--- src/rtl/fc.sv ---
// Flow controller: registers the five FIFOs' status flags onto buses and gates writes
// into destination FIFOs 1..4 with a per-channel RUN/PAUSE hysteresis state.
module fc (
    input  logic       clk,
    input  logic       reset,
    input  logic       aff0,
    input  logic       aff1,
    input  logic       aff2,
    input  logic       aff3,
    input  logic       aff4,
    input  logic       ff0,
    input  logic       ff1,
    input  logic       ff2,
    input  logic       ff3,
    input  logic       ff4,
    input  logic       aef0,
    input  logic       aef1,
    input  logic       aef2,
    input  logic       aef3,
    input  logic       aef4,
    input  logic       ef0,
    input  logic       ef1,
    input  logic       ef2,
    input  logic       ef3,
    input  logic       ef4,
    input  logic [3:0] continuar,
    output logic [4:0] almost_full,
    output logic [4:0] full,
    output logic [4:0] almost_empty,
    output logic [4:0] empty,
    output logic [3:0] cf
);

    typedef enum logic {
        RUN   = 1'b0,
        PAUSE = 1'b1
    } chan_state_t;

    logic [4:0] aff_bus;
    logic [4:0] ff_bus;
    logic [4:0] aef_bus;
    logic [4:0] ef_bus;

    assign aff_bus = {aff4, aff3, aff2, aff1, aff0};
    assign ff_bus  = {ff4, ff3, ff2, ff1, ff0};
    assign aef_bus = {aef4, aef3, aef2, aef1, aef0};
    assign ef_bus  = {ef4, ef3, ef2, ef1, ef0};

    logic [4:0] almost_full_reg;
    logic [4:0] full_reg;
    logic [4:0] almost_empty_reg;
    logic [4:0] empty_reg;

    always_ff @(posedge clk) begin
        if (reset) begin
            almost_full_reg  <= 5'b00000;
            full_reg         <= 5'b00000;
            almost_empty_reg <= 5'b00000;
            empty_reg        <= 5'b11111;
        end else begin
            almost_full_reg  <= aff_bus;
            full_reg         <= ff_bus;
            almost_empty_reg <= aef_bus;
            empty_reg        <= ef_bus;
        end
    end

    assign almost_full  = almost_full_reg;
    assign full         = full_reg;
    assign almost_empty = almost_empty_reg;
    assign empty        = empty_reg;

    chan_state_t [3:0] state_reg;
    chan_state_t [3:0] state_next;
    logic        [3:0] cf_reg;
    logic        [3:0] cf_next;

    genvar gi;
    generate
        for (gi = 0; gi < 4; gi++) begin : g_chan
            logic full_side;
            logic empty_side;

            // Channel gi feeds destination FIFO gi+1; the full side wins on contradiction.
            assign full_side  = aff_bus[gi+1] | ff_bus[gi+1];
            assign empty_side = aef_bus[gi+1] | ef_bus[gi+1];

            always_comb begin
                state_next[gi] = state_reg[gi];
                if (full_side) begin
                    state_next[gi] = PAUSE;
                end else if (empty_side) begin
                    state_next[gi] = RUN;
                end
            end

            // continuar only masks the enable; it never touches the channel state.
            assign cf_next[gi] = continuar[gi] & (state_next[gi] == RUN) & ~ef_bus[0];

            always_ff @(posedge clk) begin
                if (reset) begin
                    state_reg[gi] <= RUN;
                    cf_reg[gi]    <= 1'b0;
                end else begin
                    state_reg[gi] <= state_next[gi];
                    cf_reg[gi]    <= cf_next[gi];
                end
            end
        end
    endgenerate

    assign cf = cf_reg;

endmodule

--- config.mk ---
export PLATFORM = ihp-sg13g2
export DESIGN_NAME = fc
export DESIGN_NICKNAME = d
export VERILOG_FILES = /design/src/rtl/fc.sv
export SDC_FILE = /design/constraint.sdc
export NUM_CORES = 1
export LEC_CHECK = 0
export BUFFER_PORTS_ARGS = -buffer_cell sg13g2_buf_1
export CORE_AREA = 24 24 89 92
export CTS_BUF_LIST = sg13g2_buf_8
export DETAILED_ROUTE_END_ITERATION = 10
export DIE_AREA = 0 0 113 116
export HOLD_SLACK_MARGIN = 0.03
export PLACE_DENSITY_LB_ADDON = 0.08
export SKIP_LAST_GASP = 1
export SLEW_MARGIN = 5
export SYNTH_ARGS = -nofsm -noshare
export SYNTH_HDL_FRONTEND = slang
export SYNTH_SLANG_ARGS = --single-unit
--- constraint.sdc ---
create_clock -name clk -period 0.8 [get_ports clk]
set_input_delay 0.12 -clock clk [delete_from_list [all_inputs] [get_ports clk]]
set_output_delay 0.12 -clock clk [all_outputs]
set_load 0.02 [all_outputs]
==> results of run 1 <==
## how the worst max path moves through the flow
stage                    startpoint              end  slack, ns
floorplan                      aff1            cf[0]       0.29
global placement              reset         empty[4]       0.15
detailed placement            reset         empty[4]       0.13
CTS                           cf[2]            cf[2]       0.23
global route                  cf[2]            cf[2]       0.20
finish              almost_empty[3]  almost_empty[3]       0.24
## layout make-up
| cell class | count | share of cell area (%) |
|---|---|---|
| sequential | 28 | 55.5 |
| multi-input combinational | 40 | 15.7 |
| timing repair buffer | 53 | 15.6 |
| tie | 28 | 8.23 |
| clock buffer | 5 | 4.78 |
| inverter | 1 | 0.220 |
## per-stage QoR
stage          std cells  power [W]  util (%)  hold WS [ns]  setup slack [ns]
2_1_floorplan         99    0.00206         -         0.210             0.287
3_3_place_gp         150    0.00213      56.5         0.268             0.148
3_5_place_dp         150    0.00213      56.5         0.269             0.134
4_1_cts              155    0.00289      59.3         0.119             0.227
5_1_grt              155    0.00297      59.3         0.123             0.200
6_report             155    0.00286      59.3         0.125             0.239
## placed cells by master, fill, tap and decap left out
cell      Yosys  layout
a21oi_2       4       4
and3_1        4       4
buf_1         0      53
buf_8         0       5
dfrbpq_1     28      28
inv_1         1       1
nor2_1        8       8
nor2_2        1       1
nor2b_1      15      15
or2_1         8       8
tiehi         1      28
## logic make-up after synthesis
family	share of synthesized area [%]
other	0.406
AO/OA/AOI/OAI	3.25
AND/OR/NAND/NOR	18.4
buffers and inverters	1.32
flip-flops	76.7
## cell usage after synthesis (all sizes together)
cell type	count
a21oi	4
and3	4
buf	2
dfrbpq	28
inv	1
nor2	9
nor2b	15
or2	8
tiehi	1
## power by group through the flow
stage | Combinational, W | Clock, W | Sequential (W)
global route | 0.000190 | 0.000834 | 0.00195
global placement | 0.000169 | 0 | 0.00196
CTS | 0.000170 | 0.000775 | 0.00195
floorplan | 0.0000618 | 0 | 0.00200
detailed placement | 0.000170 | 0 | 0.00196
finish | 0.000167 | 0.000748 | 0.00195
## metal layers
| layer | global-route usage [%] | up-vias | share of wire, % |
|---|---|---|---|
| Metal4 | 0 | 0 | 0.061 |
| Metal2 | 8.79 | 214 | 54 |
| Metal1 | - | 388 | - |
| Metal5 | 0 | - | 0 |
| Metal3 | 5.94 | 2 | 46 |
==> impl_results.md, run 1 <==
- Layout Skew: about 0.00077 ns
- NetSw: about 0.00040 W
- R2r setup slk: roughly 0.32 ns
- Die area: about 0.013 sq mm
- Syn Inst Count: 72
- Yosys top cell by area: dfrbpq_1
- Wire per inst: approximately 21 um
- Critical Path RT: around 0.68 ns
- Clock Tree Buf Depth: 2
- Share of the synthesized area in the top cell type: 76.7%
- Area growth, synth to finish: 38.0%
- Core ar.: about 0.0042 sq mm
- Largest net degree at the start of global routing: 9
- # clock sinks: 28
- # hold bufs at CTS: 0
- WHS Endpoint: full[0]
- Starting density of the core: 43.0%
- Placer Congestion: 0.543
- #FFs+latches synth: 28
- Post-DP HPWL: 2.85 mm
- Slew @ Worst Pin: 0.141 ns
- Total CTS buffers: 5
- Final std cell area, no fill: 0.00247 sq mm
- Switching share of power: between 10% and 20%
- Seq/Total Area, Yosys: between 70% and 80%
- Metal4 wire length: 2 um
- Metal3 Wirelength: 1.50 mm
- Worst-path fanout max: 1
- Vias in the first global route: 698
- Post-CTS Setup Inserts: 0
- DR vias: 604
- Area of the multi-input gates: 386 sq um
- H-tree levels: 2
- Clock share of power: approximately a quarter
- Worst R2R Path Depth: 2
- Warnings from Yosys: 1
- Synth Area per Inst: 24.8 sq um
- TNS Setup: 0 ns
- Synthesized area: between 0.0015 and 0.002 sq mm
- First-pass GRT wire length: 4.82 mm
- Tap cells: 0
- Antenna-violating nets left: 0
- Outcome: finished, final reports clean
- Rel. slew slack: between 90% and 100%
- Hold Crit Start: ff0
- Port Buffers: 49
- Power Dens Cells: ~1200 mW/mm^2
- Int Power: between 0.002 and 0.0025 W
- Reg power frac: roughly two thirds
- Die Y: approximately 120 um
- Detailed Routing Iterations Pass 1: 4
- CP Launch Type: register
- Placed inst area: between 0.002 and 0.0025 sq mm
- Stages on the worst setup path: 1
- Final WL: between 3 and 4 mm
- Worst setup EP type: output port
- Die outline width: about 110 um
- Root Driver: buf_8
- Hold violation total from the final report: 0
- Top delay family on crit path: flip-flops
- Worst-Skew Late Latency: approximately 0.14 ns
- Hold Crit Class: input port to register
- Synth area leaders: dfrbpq_1 (77%), nor2b_1 (7.6%), or2_1 (4.1%), a21oi_2 (3.2%), nor2_1 (3.2%)
- CTS-repair resized insts: 0
- Tcrit/Tclk final: a little over two thirds
- Io pins: 50
- Seq. cell area: ~0.0014 sq mm
- CTS clk-pin slew, worst paths: about 0.030 ns
- Final setup fails: 0
- WP data arrival: 0.44 ns
- Layout cell share with drive strength beyond 1: approximately 6.5%
- Critical path class: register to output port
- Reg-to-reg startpoint: state_reg[1]
- WL Metal2: roughly 1.8 mm
- DR vias/cell: 3.90
- Crit-path cells: buf_1
- Delay of the slowest cell on the worst path: 0.17 ns
- Nets: about 180
- Initial antenna violation count: 0
- DRT iter0 DRCs: 16
- Gr ovfl total: 0
- Critical R2R Capture: cf[1]
- Max cap viols: 0
- Lkg Pwr: between 100 and 150 nW
- TritonCTS clock tree: done
- ANT cells: 0
- GRT Overall Usage: between 3 and 4%
- Yosys cell types: 10
- RSZ-0062 raised after global routing: false
- Worst hold stages: 2
- Maximum clock frequency: around 1800 MHz
- Max VDD drop: 4200 uV
- DR DRC count: 0
- Core Rows: 17
- Crit-path slowest cell: dfrbpq_1
- Fin. max-slew vios: 0
- Combinational fraction of design power: under 10%
- Max-fanout violation count: 0
- Crit path time final: between 0.5 and 0.6 ns
- Fill cells: around 220
- Critical path buffer and inverter count: 1
Note: power is estimated with default switching activity, not from simulation.
==> inputs of run 2 (changes only) <==
--- a/config.mk
+++ b/config.mk
@@ -5,11 +5,12 @@
 export SDC_FILE = /design/constraint.sdc
 export NUM_CORES = 1
 export LEC_CHECK = 0
+export ABC_AREA = 1
 export BUFFER_PORTS_ARGS = -buffer_cell sg13g2_buf_1
-export CORE_AREA = 24 24 89 92
+export CORE_AREA = 24 24 91 94
 export CTS_BUF_LIST = sg13g2_buf_8
 export DETAILED_ROUTE_END_ITERATION = 10
-export DIE_AREA = 0 0 113 116
+export DIE_AREA = 0 0 115 118
 export HOLD_SLACK_MARGIN = 0.03
 export PLACE_DENSITY_LB_ADDON = 0.08
 export SKIP_LAST_GASP = 1
==> run 2 against run 1 <==
Sequential power barely moved. Via count rose by 6.1%. Total power increased by 0.81%. Clock-buffer cell count did not move.
==> impl_results.md, run 2 <==
- Outcome: finished, final reports clean (unchanged)
- Core ar.: 0.00429 sq mm (was 0.00416 sq mm)
- Count leader, synth: dfrbpq_1 (unchanged)
- First-pass GRT wire length: 5.13 mm (was 4.82 mm)
- Yosys top cell by area: dfrbpq_1 (unchanged)
- # clock sinks: 28 (unchanged)
- Maximum clock frequency: 1800 MHz (was 1780 MHz)
- Placed inst area: 0.00243 sq mm (was 0.00235 sq mm)
- Final std cell area, no fill: 0.00255 sq mm (was 0.00247 sq mm)
- Die outline width: 115 um (was 113 um)
- Metal3 Wirelength: 1.49 mm (was 1.50 mm)
- Tap cells: 0 (unchanged)
- WP data arrival: 0.44 ns (about the same)
- Final WL: 3.48 mm (was 3.28 mm)
- Slew @ Worst Pin: 0.179 ns (was 0.141 ns)
- Delay of the slowest cell on the worst path: 0.17 ns (about the same)
- Ys flop type: dfrbpq_1 (unchanged)
- Starting density of the core: 44.7% (was 43.0%)
- Metal4 wire length: 3 um (was 2 um)
- Gr ovfl total: 0 (unchanged)
- Placer Congestion: 0.498 (was 0.543)
- Post-DP HPWL: 3.08 mm (was 2.85 mm)
- Hold Crit Class: input port to register (unchanged)
- Seq/Total Area, Yosys: 71.5% (was 76.7%)
- Die Y: 118 um (was 116 um)
- Die area: 0.0136 sq mm (was 0.0131 sq mm)
- Total CTS buffers: 5 (unchanged)
- Crit-path slowest cell: dfrbpq_1 (unchanged)
- Final setup fails: 0 (unchanged)
- Antenna-violating nets left: 0 (unchanged)
- Lkg Pwr: 118 nW (about the same)
- Warnings from Yosys: 1 (unchanged)
- Layout cell share with drive strength beyond 1: 8.98% (was 6.45%)
- Crit-path cells: buf_1 (unchanged)
- Crit path time final: 0.556 ns (was 0.561 ns)
- Vias in the first global route: 743 (was 698)
- Detailed Routing Iterations Pass 1: 2 (was 4)
- Layout Skew: 0.00148 ns (was 0.000766 ns)
- Tcrit/Tclk final: 69.5% (was 70.2%)
- Io pins: 50 (unchanged)
- Post-CTS Setup Inserts: 0 (unchanged)
- Nets: 195 (was 183)
- Root Driver: buf_8 (unchanged)
- Most frequent cells in the layout: buf_1 (53), dfrbpq_1 (28), tiehi (28) (unchanged)
- Synth cell count leaders: dfrbpq_1 (28), nor2b_2 (10), nor2b_1 (9) (was dfrbpq_1 (28), nor2b_1 (15), nor2_1 (8), or2_1 (8))
- Wire per inst: 20.8 um (was 21.2 um)
- Yosys cell types: 12 (was 10)
- Max-fanout violation count: 0 (unchanged)
- Largest net degree at the start of global routing: 9 (unchanged)
- Synth Area per Inst: 22.8 sq um (was 24.8 sq um)
- Hold violation total from the final report: 0 (unchanged)
- Area growth, synth to finish: 32.8% (was 38.0%)
- H-tree levels: 2 (unchanged)
- GRT Overall Usage: 3.74% (was 3.62%)
- Share of the synthesized area in the top cell type: 71.5% (was 76.7%)
- Clock Tree Buf Depth: 2 (unchanged)
- DRT iter0 DRCs: 32 (was 16)
- DR DRC count: 0 (unchanged)
- TNS Setup: 0 ns (unchanged)
- # hold bufs at CTS: 0 (unchanged)
- #FFs+latches synth: 28 (unchanged)
- Fin. max-slew vios: 0 (unchanged)
- TritonCTS clock tree: done (unchanged)
- Max VDD drop: 8950 uV (was 4200 uV)
- CTS clk-pin slew, worst paths: 0.03 ns (about the same)
- Critical Path RT: 0.68 ns (about the same)
- WL Metal2: 1.99 mm (was 1.78 mm)
- Top delay family on crit path: flip-flops (unchanged)
- Port Buffers: 49 (unchanged)
- DR vias/cell: 3.84 (was 3.90)
- Syn Inst Count: 84 (was 72)
- Synthesized area: 0.00192 sq mm (was 0.00179 sq mm)
- ANT cells: 0 (unchanged)
- Worst-Skew Late Latency: 0.14 ns (about the same)
- RSZ-0062 raised after global routing: false (unchanged)
- Worst setup EP type: output port (unchanged)
- Max cap viols: 0 (unchanged)
- Synth area leaders: dfrbpq_1 (72%), nor2b_2 (6.6%), nor2b_1 (4.3%), nand2_1 (3.0%), nor2_1 (3.0%) (was dfrbpq_1 (77%), nor2b_1 (7.6%), or2_1 (4.1%), a21oi_2 (3.2%), nor2_1 (3.2%))
- Critical path class: register to output port (unchanged)
- Core Rows: 17 (unchanged)
- Initial antenna violation count: 0 (unchanged)
- Most common cell after layout, fill and taps aside: buf_1 (unchanged)
- DR vias: 641 (was 604)
- Worst-path fanout max: 1 (unchanged)
- Critical path buffer and inverter count: 1 (unchanged)
- Power Dens Cells: 1130 mW/mm^2 (was 1160 mW/mm^2)
- CTS-repair resized insts: 0 (unchanged)
- CP Launch Type: register (unchanged)
- Rel. slew slack: 92.9% (was 94.4%)
[run 2: layout make-up]
type	count	area, sq um
Clock buffer	5	118
Inverter	5	27.2
Timing Repair Buffer	53	385
Multi-Input combinational cell	48	443
Sequential cell	28	1370
Tie cell	28	203
Fill cell	246	1740
[run 2: logic make-up (layout without fill, tap and decap cells)]
logic type | Yosys count | in the layout | share of synthesized area (%)
and+or+nand+nor | 44 | 44 | 21.2
DFF | 28 | 28 | 71.5
buffers and inverters | 7 | 63 | 5.01
AOI/OAI and AO/OA | 4 | 4 | 1.89
other | 1 | 28 | 0.378
[run 2: metrics by stage]
step | hold slack [ns] | instances | utilization [%] | worst slack [ns] | total power [W]
6_report | 0.124 | 167 | 59.4 | 0.244 | 0.00289
5_1_grt | 0.120 | 167 | 59.4 | 0.169 | 0.00299
4_1_cts | 0.120 | 167 | 59.4 | 0.225 | 0.00291
3_5_place_dp | 0.272 | 162 | 56.7 | 0.0910 | 0.00215
3_3_place_gp | 0.267 | 162 | 56.7 | 0.125 | 0.00215
2_1_floorplan | 0.209 | 111 | - | 0.381 | 0.00208
[run 2: path summary, 6_finish.rpt]
| path | startpoint | endpoint | slack, ns | cells after the start |
|---|---|---|---|---|
| setup / recovery | cf[0] | cf[0] | 0.24 | 1 |
| hold / removal | ff0 | full[0] | 0.12 | 2 |
| setup reg to reg | state_reg[1] | state_reg[1] | 0.33 | 2 |
| hold reg to reg | state_reg[3] | state_reg[3] | 0.30 | 2 |
[run 2: where the power goes]
group          switching (W)  total [W]  internal [W]
registers         0.00000863    0.00195       0.00194
clock network       0.000292   0.000753      0.000461
logic               0.000107   0.000186     0.0000783
[run 2: per-layer routing]
layer | up-vias | global-route usage, % | share of wire [%]
Metal1 | 422 | - | -
Metal2 | 217 | 9.41 | 57
Metal3 | 2 | 5.88 | 43
Metal4 | 0 | 0 | 0.086
Metal5 | - | 0 | 0
